===== src/rtl/updown_ctrl_pkg.sv =====
// -----------------------------------------------------------------------------
// updown_ctrl_pkg
// Shared definitions for the up/down sweep controller:
//   - state_e       : controller state encoding (IDLE/UP/DOWN/DONE)
//   - DEFAULT_WIDTH : default counter / bound width in bits
//   - REPS_W        : width of the reps request and of the pass counter
//   - eff_reps()    : maps a reps request to the number of passes to run
// -----------------------------------------------------------------------------
package updown_ctrl_pkg;

  localparam int DEFAULT_WIDTH = 4;
  localparam int REPS_W        = 4;

  typedef enum logic [1:0] {
    ST_IDLE = 2'd0,
    ST_UP   = 2'd1,
    ST_DOWN = 2'd2,
    ST_DONE = 2'd3
  } state_e;

  // A request for zero passes still runs one full up/down pass.
  function automatic logic [REPS_W-1:0] eff_reps(input logic [REPS_W-1:0] reps);
    return (reps == '0) ? REPS_W'(1) : reps;
  endfunction

endpackage


===== src/rtl/updown_cnt.sv =====
// -----------------------------------------------------------------------------
// updown_cnt
// WIDTH-bit synchronous up/down counter with synchronous load.
// Ports:
//   clk      : clock, all updates on rising edge
//   reset    : synchronous active-high reset, clears q to 0
//   en       : count enable
//   select   : count direction, 1 = up, 0 = down
//   load     : load load_val into q (takes priority over en)
//   load_val : value loaded when load is high
//   q        : counter value
// The counter itself wraps modulo 2**WIDTH; keeping q inside the sweep
// bounds is the controlling FSM's job.
// -----------------------------------------------------------------------------
module updown_cnt
  import updown_ctrl_pkg::*;
#(
  parameter int WIDTH = DEFAULT_WIDTH
) (
  input  logic             clk,
  input  logic             reset,
  input  logic             en,
  input  logic             select,
  input  logic             load,
  input  logic [WIDTH-1:0] load_val,
  output logic [WIDTH-1:0] q
);

  logic [WIDTH-1:0] cnt_q;
  logic [WIDTH-1:0] cnt_d;

  always_comb begin
    cnt_d = cnt_q;
    if (load) begin
      cnt_d = load_val;
    end else if (en) begin
      cnt_d = select ? (cnt_q + WIDTH'(1)) : (cnt_q - WIDTH'(1));
    end
  end

  always_ff @(posedge clk) begin
    if (reset) begin
      cnt_q <= '0;
    end else begin
      cnt_q <= cnt_d;
    end
  end

  assign q = cnt_q;

endmodule


===== src/rtl/updown_sweep_ctrl.sv =====
// -----------------------------------------------------------------------------
// updown_sweep_ctrl
// Sweeps a counter from lo up to hi and back down to lo, repeated for a
// requested number of passes, then pulses done for one cycle.
// Ports:
//   clk         : clock, all state changes on rising edge
//   reset       : synchronous active-high reset (priority over all inputs)
//   start       : sweep request, only sampled in IDLE
//   abort       : terminates an active sweep (UP/DOWN) on the next edge
//   lo, hi      : sweep bounds, sampled with an accepted start (need lo < hi)
//   reps        : number of up/down passes, sampled with start, 0 means 1
//   q           : current counter value
//   dir         : count direction, 1 = up, 0 = down
//   busy        : high while in UP or DOWN
//   done        : one-cycle pulse in the DONE state after a normal finish
//   err         : one-cycle pulse the cycle after a rejected start (lo >= hi)
//   dbg_state_o : current FSM state, for observation only
//
// Request semantics: start is a level sampled on each rising edge while the
// FSM is in IDLE; there is no ready/ack. An accepted start shows up as busy=1
// on the next cycle, a rejected one as err=1 on the next cycle. start is
// ignored in every other state, and bounds/reps are only read when accepted.
// -----------------------------------------------------------------------------
module updown_sweep_ctrl
  import updown_ctrl_pkg::*;
#(
  parameter int WIDTH = DEFAULT_WIDTH
) (
  input  logic              clk,
  input  logic              reset,
  input  logic              start,
  input  logic              abort,
  input  logic [WIDTH-1:0]  lo,
  input  logic [WIDTH-1:0]  hi,
  input  logic [REPS_W-1:0] reps,
  output logic [WIDTH-1:0]  q,
  output logic              dir,
  output logic              busy,
  output logic              done,
  output logic              err,
  output state_e            dbg_state_o
);

  state_e            state_q, state_d;
  logic [WIDTH-1:0]  lo_q, lo_d;
  logic [WIDTH-1:0]  hi_q, hi_d;
  logic [REPS_W-1:0] reps_q, reps_d;
  logic [REPS_W-1:0] pass_q, pass_d;
  logic              dir_q, dir_d;
  logic              err_q, err_d;

  logic              cnt_en;
  logic              cnt_up;
  logic              cnt_load;
  logic [WIDTH-1:0]  cnt_load_val;
  logic [WIDTH-1:0]  cnt_val;
  logic [REPS_W-1:0] pass_inc;

  updown_cnt #(
    .WIDTH (WIDTH)
  ) u_cnt (
    .clk      (clk),
    .reset    (reset),
    .en       (cnt_en),
    .select   (cnt_up),
    .load     (cnt_load),
    .load_val (cnt_load_val),
    .q        (cnt_val)
  );

  // Pass counter after completing the current down leg; never exceeds
  // reps_q (<= 15), so it cannot overflow.
  assign pass_inc = pass_q + REPS_W'(1);

  always_comb begin
    state_d      = state_q;
    lo_d         = lo_q;
    hi_d         = hi_q;
    reps_d       = reps_q;
    pass_d       = pass_q;
    dir_d        = dir_q;
    err_d        = 1'b0;
    cnt_en       = 1'b0;
    cnt_up       = 1'b1;
    cnt_load     = 1'b0;
    cnt_load_val = lo;

    unique case (state_q)
      ST_IDLE: begin
        // abort has no meaning here; start wins when both are high.
        if (start) begin
          if (lo < hi) begin
            lo_d         = lo;
            hi_d         = hi;
            reps_d       = eff_reps(reps);
            pass_d       = '0;
            cnt_load     = 1'b1;
            cnt_load_val = lo;
            dir_d        = 1'b1;
            state_d      = ST_UP;
          end else begin
            err_d = 1'b1;
          end
        end
      end

      ST_UP: begin
        if (abort) begin
          state_d = ST_IDLE;
        end else if (cnt_val == hi_q) begin
          // Turn around at the top: next value is hi-1.
          cnt_en  = 1'b1;
          cnt_up  = 1'b0;
          dir_d   = 1'b0;
          state_d = ST_DOWN;
        end else begin
          cnt_en = 1'b1;
          cnt_up = 1'b1;
        end
      end

      ST_DOWN: begin
        if (abort) begin
          state_d = ST_IDLE;
        end else if (cnt_val == lo_q) begin
          pass_d = pass_inc;
          if (pass_inc < reps_q) begin
            // Next pass starts at lo+1; lo itself was just shown.
            cnt_en  = 1'b1;
            cnt_up  = 1'b1;
            dir_d   = 1'b1;
            state_d = ST_UP;
          end else begin
            // Counter holds lo through DONE.
            state_d = ST_DONE;
          end
        end else begin
          cnt_en = 1'b1;
          cnt_up = 1'b0;
        end
      end

      ST_DONE: begin
        state_d = ST_IDLE;
      end

      default: begin
        state_d = ST_IDLE;
      end
    endcase
  end

  always_ff @(posedge clk) begin
    if (reset) begin
      state_q <= ST_IDLE;
      lo_q    <= '0;
      hi_q    <= '0;
      reps_q  <= '0;
      pass_q  <= '0;
      dir_q   <= 1'b1;
      err_q   <= 1'b0;
    end else begin
      state_q <= state_d;
      lo_q    <= lo_d;
      hi_q    <= hi_d;
      reps_q  <= reps_d;
      pass_q  <= pass_d;
      dir_q   <= dir_d;
      err_q   <= err_d;
    end
  end

  assign q           = cnt_val;
  assign dir         = dir_q;
  assign busy        = (state_q == ST_UP) || (state_q == ST_DOWN);
  assign done        = (state_q == ST_DONE);
  assign err         = err_q;
  assign dbg_state_o = state_q;

endmodule

===== config.mk =====
export PLATFORM = asap7
export DESIGN_NAME = updown_sweep_ctrl
export DESIGN_NICKNAME = d
export VERILOG_FILES = /design/src/rtl/updown_ctrl_pkg.sv /design/src/rtl/updown_cnt.sv /design/src/rtl/updown_sweep_ctrl.sv
export SDC_FILE = /design/constraint.sdc
export NUM_CORES = 1
export LEC_CHECK = 0
export ABC_CLOCK_PERIOD_IN_PS = 586
export CAP_MARGIN = 15
export CELL_PAD_IN_SITES_DETAIL_PLACEMENT = 1
export CELL_PAD_IN_SITES_GLOBAL_PLACEMENT = 1
export CORE_ASPECT_RATIO = 1.75
export CORE_MARGIN = 1.2
export CORE_UTILIZATION = 40
export CORNER = TC
export CTS_CLUSTER_SIZE = 8
export DETAILED_ROUTE_END_ITERATION = 8
export DONT_BUFFER_PORTS = 1
export PLACE_DENSITY = 0.68
export SLEW_MARGIN = 20
export SYNTH_ARGS = -nofsm -noshare
export SYNTH_HDL_FRONTEND = slang
export SYNTH_HIERARCHICAL = 1
export SYNTH_MINIMUM_KEEP_SIZE = 0
export SYNTH_SLANG_ARGS = --single-unit
export TNS_END_PERCENT = 1

===== constraint.sdc =====
# times in ps, capacitances in fF
create_clock -name clk -period 586 [get_ports clk]
set_input_delay 29.3 -clock clk [delete_from_list [all_inputs] [get_ports clk]]
set_output_delay 29.3 -clock clk [all_outputs]
set_load 1 [all_outputs]

# Yosys cells after proc, flatten, opt, wreduce, memory -nomap -nowiden

Index checks and enable logic that the tools add are counted.

Bits in registers: 24
Input port bits: 16
Output and inout bits: 10
Word-level logic and storage cells: 79

Add/sub/neg operators: 3
Order comparisons: 2
Equality and inequality tests: 14
Multiplexer cells: 39
Bitwise operators: 2
Reduce and logical (&&, ||, !) cells: 11

Operators with widths:

| operator              | count |
|---|---|
| $mux W4               | 8 |
| $mux W1               | 19 |
| $mux W2               | 7 |
| $ne A2 B2 Y1 const B  | 7 |
| $add A4 B1 Y4 const B | 2 |
| $eq A4 B4 Y1          | 2 |
| $lt A4 B4 Y1          | 2 |
| $pmux W2 S4           | 1 |
| $pmux W4 S2           | 1 |
| $reduce_and A8 Y1     | 1 |
| $ne A3 B3 Y1 const B  | 2 |
| $reduce_and A5 Y1     | 1 |
| $eq A2 B2 Y1 const B  | 2 |
| $logic_not A4 Y1      | 1 |
| $pmux W1 S2           | 2 |
| $reduce_and A4 Y1     | 1 |
| $reduce_bool A2 Y1    | 2 |
| $sub A4 B1 Y4 const B | 1 |
| $pmux W1 S3           | 1 |
| $reduce_and A3 Y1     | 1 |
| $reduce_bool A3 Y1    | 1 |
| $reduce_or A3 Y1      | 1 |
| $eq A2 B1 Y1 const B  | 1 |
| $logic_not A2 Y1      | 1 |
| 2 further kinds       | 3 |

# Logic depth before layout (Yosys ltp)

Gate-level depths: netlist (run 1).

Depth after elaboration: 8
Depth in mapped cells: 12

# By module

Netlist (run 1), hierarchy kept.

Modules (own cells, without submodules):

| module            | times used | cells an instance | area an instance (um^2) | sequential area each (um^2) |
|---|---|---|---|---|
| updown_sweep_ctrl | 1          | 165               | 19.581                  | 5.832 |
| updown_cnt        | 1          | 34                | 4.243                   | 1.166 |

# Least setup slack after synthesis (run 1)

Ideal clock, no wire load.

Path type: reg-to-reg
From: register u_cnt.cnt_q[0], in the netlist u_cnt/q[0]
To: register u_cnt.cnt_q[2], in the netlist u_cnt/q[2]
Arrival: 348.8 ps
Required time: 565.8 ps
Setup slack: 217.0 ps
Cell stages (with the launch flop): 13
Path buffers: 0
Cells stage by stage: DFFHQNx1 -> INVx2 -> XOR2x2 -> AND4x1 -> AND3x1 -> INVx1 -> AO21x1 -> INVx2 -> FAx1 -> XOR2x2 -> AND2x4 -> XNOR2x1 -> OA211x2

Longest elaborated chain between the ends: 7

Ends and longest elaborated chain:

| item                                   | line                                               | RTL |
|---|---|---|
| from (decl)                            | updown_cnt.sv:29                                   | `logic [WIDTH-1:0] cnt_q;` |
| from (signal assigned)                 | updown_cnt.sv:45                                   | `cnt_q <= cnt_d;` |
| $eq A4 B4 Y1, on equally long branches | updown_sweep_ctrl.sv:125, updown_sweep_ctrl.sv:110 |  |
| $mux W1, on equally long branches      | updown_sweep_ctrl.sv:125, updown_sweep_ctrl.sv:110 |  |
| $mux W1, on equally long branches      | updown_sweep_ctrl.sv:123, updown_sweep_ctrl.sv:108 |  |
| $pmux W1 S2 *                          | updown_sweep_ctrl.sv:88                            | `unique case (state_q)` |
| via cnt_up                             | updown_sweep_ctrl.sv:53                            | `logic cnt_up;` |
| $mux W4 *                              | updown_cnt.sv:37                                   | `cnt_d = select ? (cnt_q + WIDTH'(1)) : (cnt_q - WIDTH'(1));` |
| $mux W4 *                              | updown_cnt.sv:36                                   | `end else if (en) begin` |
| $mux W4 *                              | updown_cnt.sv:34                                   | `if (load) begin` |

Mark *: on every way through the listed nets, which the timed path passes. The rest lies on a longest branch. The select of a mux whose other input is x is not followed.
A chain may end at the register's enable or synchronous reset.

# Worst setup path in the final report (run 1)

From: register state_q[1], in the netlist dbg_state_o[1]
To: register u_cnt.cnt_q[1], in the netlist u_cnt/q[1]

RTL lines:

| item                                                 | line                     | RTL |
|---|---|---|
| from (decl)                                          | updown_sweep_ctrl.sv:44  | `state_e state_q, state_d;` |
| from (signal assigned)                               | updown_sweep_ctrl.sv:163 | `state_q <= state_d;` |
| $logic_not A2 Y1 *                                   | updown_sweep_ctrl.sv:88  |  |
| $mux W1 *                                            | updown_sweep_ctrl.sv:88  |  |
| via cnt_load                                         | updown_sweep_ctrl.sv:54  | `logic cnt_load;` |
| $mux W4 / $reduce_bool A2 Y1 (equally long branches) | n/a                      |  |

Marks and branches as above.

==> key figures, run 1 <==
Status
  – Status: complete, no violations

STA
  – Hold Vio Cnt, Final: 0
  – Slew HR: 0.666
  – Final hold slack: 4.34 ps
  – Final setup vio count: 0
  – Period Utilization, post-route: 0.680
  – Worst slew pin tran: around 110 ps
  – Crit path time final: about 400 ps
  – Worst Slack Setup Final: between 150 and 200 ps
  – Total negative slack: 0 ps
  – Highest Clock Rate: 2.51 GHz
  – Worst Skew: about 4.4 ps
  – Final Slew Violations: 0
  – RSZ-0062 raised after global routing: no

Setup path
  – Worst Path Required: approximately 650 ps
  – CP endpoint kind: flip-flop
  – Reg2reg end: u_cnt/q[1]
  – Crit-path cells: AND3x1 -> NAND2x1 -> INVx1 -> INVx1 -> OA211x2 -> AO21x1 -> AND2x2
  – Crit path launch: dbg_state_o[1]
  – Worst path max stage delay: 100 ps
  – Arr. time, crit path: roughly 460 ps
  – Critical Path Fanout Max: 14
  – Worst path most repeated cell: INVx1
  – R2r startpoint: dbg_state_o[1]
  – R2r setup slk: approximately 190 ps
  – R2R cell count: 7
  – Critical Path Start Type: flip-flop
  – Slowest CP cell: DFFHQNx1
  – Critical path class: flip-flop to flip-flop

Place
  – Worst slack, placed: roughly 190 ps
  – Hpwl dp: ~440 µm
  – Routability cong.: roughly 0.48
  – PortBufs: 0
  – DP Area: around 25 µm²

Clock network
  – Root buffer cell: BUFx2
  – Clock sinks: 24
  – Reg clk slew, reported paths: 45 ps
  – Max clock buf depth: 2
  – CTS tree: done
  – TritonCTS Buffers: 3
  – Setup repair bufs after CTS: 0
  – Later-pin clock latency in the skew report: 52 ps
  – # H-tree levels: 1

Cells and area
  – Storage element area: roughly 7 µm²
  – Post-route cell area: ~27 µm²
  – Synth-to-Final Area Change: 14.9%
  – Layout Nets: between 200 and 250
  – Ratio of cells with drive above 1 in the final layout: 0.395
  – Fillers: 427
  – N_diodes: 0
  – Area of the multi-input gates: approximately 15 µm²

Global route
  – GRT overflow: 0
  – Vias in the first global route: between 1500 and 2000
  – GRT Overall Usage: 0.0683
  – Pin count of the biggest net entering global routing: 18
  – First-pass GRT wire length: ~900 µm

Synthesis
  – Post-Syn Area per Cell: between 0.1 and 0.15 µm²
  – Seq cells post-synth: 24
  – Syn_nets: 216
  – Most common cell in the synthesized netlist: INVx1
  – Post-synthesis cell area: between 20 and 25 µm²
  – Area contributors post-synth: DFFHQNx1, AO21x1, XOR2x2, OA211x2, NAND2x1
  – Most used DFF post-synth: DFFHQNx1
  – Cell variety after synth: 34
  – Synth warnings: 33
  – Synth top cells by count: INVx1, DFFHQNx1, AO21x1
  – Synth top area share: 0.294
  – Post-synth ARST share: 0
  – Post-synth top area cell: DFFHQNx1
  – Synth Instances: about 200
  – Register area share after synthesis: 0.294

Job
  – Max_cap viols: 0

Power
  – Power Dens Cells: roughly 6100 nW/µm²
  – Peak supply drop: around 0.0021 V
  – Leakage: 0.0227 µW

Detailed routing
  – DR vias/cell: around 6.1
  – First-pass iteration count of the detailed router: 3
  – Routed len/inst: roughly 2 µm
  – Drt total wl: a little under 600 µm
  – DR DRC count: 0
  – DR iter-0 viols: 40
  – Via count: 1808
  – Post-DRT Antenna Nets: 0

Worst hold path
  – Hold EP: lo_q[1]
  – Hold_sp: lo[1]
  – Worst Hold Class: primary input to flip-flop
  – Hold depth: 2

Floorplan
  – Area of the die: around 100 µm²
  – Ports: 26
  – Die Wd: between 8 and 9 µm
  – Initial Util: 0.413
  – Site row count: 37
  – Floorplan core area: ~58 µm²
  – Die H: 12.6 µm
[cell usage in the layout (no fill, tap or decap), types with 2 or more instances in the layout]
master and instances:
AO22x1 3, NAND2x1 16, XOR2x2 10, BUFx2 27, AOI21x1 3, OR2x2 3
OA22x2 4, AND2x2 8, AOI211x1 3, AO21x1 22, INVx1 31, AO32x1 2
AND4x2 3, OA21x2 6, AND4x1 6, NOR2x1 4, OR4x1 2, AND3x1 7
INVx2 5, OA211x2 13, DFFHQNx1 24, OR3x1 6
[worst max-delay path by stage]
stage                             to  slack (ps)
after CTS                 u_cnt/q[1]         185
after global routing      u_cnt/q[1]         170
final                     u_cnt/q[1]         187
after detailed placement  u_cnt/q[1]         187
after floorplan           u_cnt/q[2]         217
after global placement    u_cnt/q[2]         192
[where the power goes]
| part | internal (µW) | leakage [µW] | switching, µW | total [µW] |
|---|---|---|---|---|
| Combinational | 40.3 | 0.0171 | 36.9 | 77.2 |
| Clock | 6.08 | 0.000281 | 16.3 | 22.4 |
| Sequential | 59.3 | 0.00535 | 7.80 | 67.1 |
| Total | 106 | 0.0227 | 61.0 | 167 |
[state kept, by name (all words and copies together), names as in the netlist]
name and flops:
reps_q 4, err 1, pass_q 4, u_cnt/q 4, dir 1, hi_q 4
dbg_state_o 2, lo_q 4
[logic make-up (layout without fill, tap and decap cells)]
kind of cell	count (synthesis)	count (layout)	share of synthesized area
adders and majority gates	1	1	0.00857
buffers and inverters	43	64	0.0967
and+or+nand+nor	59	59	0.231
AOI/OAI and AO/OA	60	60	0.289
xor gates and xnor gates	12	12	0.0814
DFF	24	24	0.294
[metrics by stage]
step	cells	power, µW	utilization
global route	294	173	0.474
finish	294	167	0.474
floorplan	199	136	-
CTS	285	166	0.463
global placement	266	142	0.439
detailed placement	266	144	0.439
[area by class of cell]
type | instances | share of cell area
Multi-Input combinational cell | 132 | 0.531
Sequential cell | 24 | 0.256
Tap cell | 74 | 0.0788
Timing Repair Buffer | 24 | 0.0639
Inverter | 36 | 0.0602
Clock buffer | 3 | 0.00799
Clock inverter | 1 | 0.00266
[worst max-delay path: cells and delay by family (launching register included)]
kind / cells / cell delay, ps
AND/OR/NAND/NOR: 3 / 158
flip-flops: 1 / 100
buffers and inverters: 2 / 74
AO/OA/AOI/OAI: 2 / 67
[per-layer routing]
metal | vias up | part of all wire | GRT usage | wire, µm
M3 | 92 | 0.58 | 0.166 | 333
M2 | 971 | 0.32 | 0.117 | 185
M7 | - | 0 | 0 | 0
M5 | 0 | 0.045 | 0.0259 | 26
M1 | 724 | - | - | -
M6 | 0 | 0 | 0 | 0
M4 | 21 | 0.057 | 0.0156 | 33
[what timing repair did]
item                                    CTS  global route
resized for setup                         0             0
hold buffers                             15             9
hold endpoints to repair                 18             9
endpoints found under the setup margin    0             0
No activity file was read; power rests on OpenSTA's default activity.
==> run 2, diff against run 1 <==
--- a/config.mk
+++ b/config.mk
@@ -5,7 +5,7 @@
 export SDC_FILE = /design/constraint.sdc
 export NUM_CORES = 1
 export LEC_CHECK = 0
-export ABC_CLOCK_PERIOD_IN_PS = 586
+export ABC_CLOCK_PERIOD_IN_PS = 327
 export CAP_MARGIN = 15
 export CELL_PAD_IN_SITES_DETAIL_PLACEMENT = 1
 export CELL_PAD_IN_SITES_GLOBAL_PLACEMENT = 1
@@ -16,7 +16,7 @@
 export CTS_CLUSTER_SIZE = 8
 export DETAILED_ROUTE_END_ITERATION = 8
 export DONT_BUFFER_PORTS = 1
-export PLACE_DENSITY = 0.68
+export PLACE_DENSITY = 0.7
 export SLEW_MARGIN = 20
 export SYNTH_ARGS = -nofsm -noshare
 export SYNTH_HDL_FRONTEND = slang
==> constraint.sdc (replaced) <==
# times in ps, capacitances in fF
create_clock -name clk -period 327 [get_ports clk]
set_input_delay 16.35 -clock clk [delete_from_list [all_inputs] [get_ports clk]]
set_output_delay 16.35 -clock clk [all_outputs]
set_load 1 [all_outputs]
==> key figures, run 2 (same netlist as run 1, synthesis figures left out) <==
Status
  – Status: finished with violations
  – Failing checks: setup timing

Setup path
  – Critical path class: flip-flop to flip-flop
  – CP endpoint kind: flip-flop
  – Critical Path Start Type: flip-flop
  – Worst Path Required: roughly 370 ps
  – Critical Path Fanout Max: 3
  – Arr. time, crit path: a little over 400 ps

Cells and area
  – Most common cell after layout, fill and taps aside: BUFx2
  – Fillers: 460
  – Layout Nets: 268
  – Ratio of cells with drive above 1 in the final layout: 0.480
  – Synth-to-Final Area Change: 26.3%
  – Commonest non-fill, non-tap cells in the layout: BUFx2, INVx1, BUFx3
  – N_diodes: 0

STA
  – Total negative slack: -93.3 ps
  – Highest Clock Rate: 2.77 GHz
  – Final Slew Violations: 0
  – Worst Slack Setup Final: -34.2 ps
  – Worst Skew: around 5.2 ps
  – Hold Vio Cnt, Final: 0
  – Crit path time final: approximately 360 ps
  – Worst slew pin tran: around 100 ps
  – Period Utilization, post-route: 1.10
  – Final setup vio count: 4
  – Slew HR: 0.680
  – RSZ-0062 raised after global routing: yes

Global route
  – Pin count of the biggest net entering global routing: 18
  – Vias in the first global route: 2142
  – GRT overflow: 0
  – First-pass GRT wire length: a little under 1 mm
  – GRT Overall Usage: 0.0736

Detailed routing
  – DR iter-0 viols: 28
  – DR DRC count: 0
  – DR vias/cell: around 6.0
  – Via count: about 1900
  – Post-DRT Antenna Nets: 0
  – First-pass iteration count of the detailed router: 2
  – Drt total wl: ~600 µm
  – Routed len/inst: between 1.5 and 2 µm

Place
  – Hpwl dp: approximately 470 µm
  – PortBufs: 0
  – Worst slack, placed: -33.5 ps
  – Routability cong.: just over 0.5

Floorplan
  – Die H: around 13 µm
  – Initial Util: 0.413
  – Area of the die: between 100 and 150 µm²
  – Floorplan core area: slightly below 60 µm²
  – Site row count: 37
  – Die Wd: roughly 8.2 µm
  – Ports: 26

Clock network
  – Max clock buf depth: 2
  – Clock sinks: 24
  – Later-pin clock latency in the skew report: 53 ps
  – TritonCTS Buffers: 3
  – Root buffer cell: BUFx2
  – # H-tree levels: 1
  – CTS tree: done
  – Reg clk slew, reported paths: about 46 ps

Power
  – Power Dens Cells: 10800 nW/µm²
  – Leakage: 0.0280 µW
  – Peak supply drop: 0.00456 V
  – Total Power: 326 µW

Worst hold path
  – Worst Hold Class: primary input to flip-flop

Job
  – Max_cap viols: 0
run 2: worst max-delay path, stage by stage (launching register included):
cell      delay (ps)
DFFHQNx1          66
INVx2             15
XOR2x2            35
AND4x1            38
AND3x1            27
INVx1              8
AO21x2            26
INVx2             12
FAx1              50
NAND2x1           16
OA211x2           28
AO21x1            16
AND2x2            19
run 2: area by class of cell:
class	count	area, µm²	area share
multi-input combinational	132	14.6	0.485
sequential	24	7.00	0.233
timing repair buffer	54	4.37	0.145
tap	74	2.16	0.0717
inverter	36	1.66	0.0553
clock buffer	3	0.219	0.00727
clock inverter	1	0.0729	0.00242
run 2: path summary, 6_finish.rpt:
kind / start / to / slack (ps) / cells past startpoint
worst min register to register: dir / dir / 75 / 2
worst min-delay path: reset / pass_q[0] / 0.09 / 3
worst max-delay path: u_cnt/q[2] / u_cnt/q[1] / -34 / 12
worst max register to register: u_cnt/q[2] / u_cnt/q[1] / -34 / 12
run 2: through the flow:
step                 util  hold slack (ps)  instances  cell area, µm²
floorplan               -             11.1        199            23.8
global placement    0.478             13.2        292            27.6
detailed placement  0.478             13.5        292            27.6
CTS                 0.520             1.75        324            30.0
global route        0.521             1.69        324            30.1
finish              0.521           0.0928        324            30.1
run 2: power breakdown:
part           internal [µW]  switching (µW)  total [µW]
sequential               106            9.61         116
clock                   10.9            29.5        40.4
combinational           93.7            75.9         170
total                    211             115         326
run 2: metal layers:
layer  track usage  vias up  wire length [µm]
M7               0        -                 0
M6               0        0                 0
M5          0.0220        0                19
M4          0.0128       19                25
M3           0.191       74               371
M2           0.121     1065               183
M1               -      785                 -
run 2: what timing repair did:
item	4_1_cts	5_1_grt
gates resized for setup	1	2
hold endpoints to repair	21	0
endpoints found under the setup margin	4	4
hold buffers	28	0
setup buffers	0	0
pin swaps	2	2
==> run 3, diff against run 2 <==
--- a/config.mk
+++ b/config.mk
@@ -6,7 +6,6 @@
 export NUM_CORES = 1
 export LEC_CHECK = 0
 export ABC_CLOCK_PERIOD_IN_PS = 327
-export CAP_MARGIN = 15
 export CELL_PAD_IN_SITES_DETAIL_PLACEMENT = 1
 export CELL_PAD_IN_SITES_GLOBAL_PLACEMENT = 1
 export CORE_ASPECT_RATIO = 1.75
@@ -17,6 +16,7 @@
 export DETAILED_ROUTE_END_ITERATION = 8
 export DONT_BUFFER_PORTS = 1
 export PLACE_DENSITY = 0.7
+export REMOVE_ABC_BUFFERS = 1
 export SLEW_MARGIN = 20
 export SYNTH_ARGS = -nofsm -noshare
 export SYNTH_HDL_FRONTEND = slang
==> key figures, run 3 (same netlist as run 1, synthesis figures left out) <==
Status
  – Status: finished with violations
  – Failing checks: hold timing, setup timing

Floorplan
  – Die Wd: between 8 and 9 µm
  – Floorplan core area: approximately 58 µm²
  – Area of the die: between 100 and 150 µm²
  – Ports: 26
  – Initial Util: 0.413
  – Site row count: 37
  – Die H: between 10 and 15 µm

Clock network
  – Later-pin clock latency in the skew report: around 52 ps
  – TritonCTS Buffers: 3
  – # H-tree levels: 1
  – CTS tree: done
  – Clock sinks: 24
  – Reg clk slew, reported paths: around 48 ps
  – Max clock buf depth: 2
  – Root buffer cell: BUFx2

Power
  – Peak supply drop: 0.00402 V
  – Leakage: 0.0284 µW
  – Power Dens Cells: 10800 nW/µm²
  – Total Power: around 330 µW

STA
  – RSZ-0062 raised after global routing: yes
  – Final hold slack: -0.0530 ps
  – Final Slew Violations: 0
  – Worst Slack Setup Final: -34.2 ps
  – Crit path time final: around 360 ps
  – Highest Clock Rate: around 2.8 GHz
  – Final setup vio count: 4
  – Total negative slack: -104 ps
  – Worst Skew: around 6 ps
  – Hold Vio Cnt, Final: 1
  – Slew HR: 0.678
  – Worst slew pin tran: between 100 and 150 ps
  – Period Utilization, post-route: 1.10

Detailed routing
  – First-pass iteration count of the detailed router: 3
  – Drt total wl: between 600 and 700 µm
  – Routed len/inst: about 2 µm
  – DR DRC count: 0
  – Post-DRT Antenna Nets: 0
  – Via count: between 1500 and 2000
  – DR iter-0 viols: 22
  – DR vias/cell: about 6.0

Setup path
  – Crit-path cells: INVx1 -> BUFx3 -> XOR2x2 -> AND4x1 -> OR3x1 -> AO21x1 -> INVx2 -> FAx1 -> NAND2x1 -> OA211x2 -> AO21x1 -> AND2x2
  – R2r setup slk: -34 ps
  – Worst Path Required: approximately 370 ps
  – Slowest CP cell: DFFHQNx1
  – CP endpoint kind: flip-flop
  – Critical Path Fanout Max: 2
  – Critical path class: flip-flop to flip-flop
  – Critical Path Start Type: flip-flop
  – Arr. time, crit path: 407 ps
  – Worst path max stage delay: roughly 63 ps
  – Worst path most repeated cell: AO21x1

Global route
  – GRT overflow: 0
  – Vias in the first global route: 2145
  – First-pass GRT wire length: 1.01 mm
  – Pin count of the biggest net entering global routing: 18
  – GRT Overall Usage: 0.0778

Cells and area
  – Post-route cell area: 30.3 µm²
  – N_diodes: 0
  – Most common cell after layout, fill and taps aside: BUFx2
  – Synth-to-Final Area Change: 27.3%
  – Ratio of cells with drive above 1 in the final layout: 0.480
  – Commonest non-fill, non-tap cells in the layout: BUFx2, INVx1, BUFx3
  – Layout Nets: around 270
  – Fillers: 460
  – Fin cells: around 330

Place
  – Hpwl dp: a little over 500 µm
  – PortBufs: 0
  – Routability cong.: about 0.52
  – DP Area: ~28 µm²
  – Placed cells: 294

Worst hold path
  – Worst Hold Class: primary input to flip-flop

Job
  – Max_cap viols: 0
run 3: layer usage:
metal	GRT usage	vias to the layer above	routed length, µm	share of wire
M5	0.0224	0	24	0.037
M4	0.0215	27	36	0.056
M7	0	-	0	0
M1	-	793	-	-
M6	0	0	0	0
M3	0.211	76	405	0.63
M2	0.110	1057	180	0.28
run 3: cell type report:
type	count	area, µm²	share of cell area
multi-input cells	132	14.6	0.481
repair buffers	58	4.65	0.153
well taps	74	2.16	0.0712
clock buffers	3	0.219	0.00721
inverters	36	1.65	0.0543
clock inverters	1	0.0729	0.00240
flip-flops and latches	24	7.00	0.231
run 3: report_power, final:
part	switching [µW]	total (µW)	internal [µW]
clock	29.9	40.8	10.9
combinational	77.2	171	93.6
sequential	9.47	116	106
total	117	327	211
run 3: per-stage QoR:
step / utilization / hold WS [ps] / setup slack (ps)
3_3_place_gp: 0.481 / 13.1 / -25.7
6_report: 0.525 / -0.0530 / -34.2
4_1_cts: 0.525 / 1.97 / -34.9
5_1_grt: 0.525 / 0.944 / -43.7
2_1_floorplan: - / 11.1 / -42.5
3_5_place_dp: 0.481 / 13.1 / -36.2
run 3: worst paths after layout:
check	from	endpoint	depth (start not counted)
max	u_cnt/q[3]	u_cnt/q[1]	12
min	reset	err	2
max reg2reg	u_cnt/q[3]	u_cnt/q[1]	12
min reg2reg	dir	dir	2
run 3: worst max-delay path, delay by kind of cell, from the launching register on:
kind,cells,cell delay [ps]
simple gates,4,95
xor+xnor,1,33
fa+ha+maj,1,46
buf+inv,3,49
flops,1,63
compound gates,3,70
run 3: timing repair:
action	4_1_cts	5_1_grt
setup buffers	1	0
gates resized for setup	1	0
setup endpoints to repair	4	4
endpoints found under the hold margin	21	0
pin swaps	5	1
hold buffers	29	0
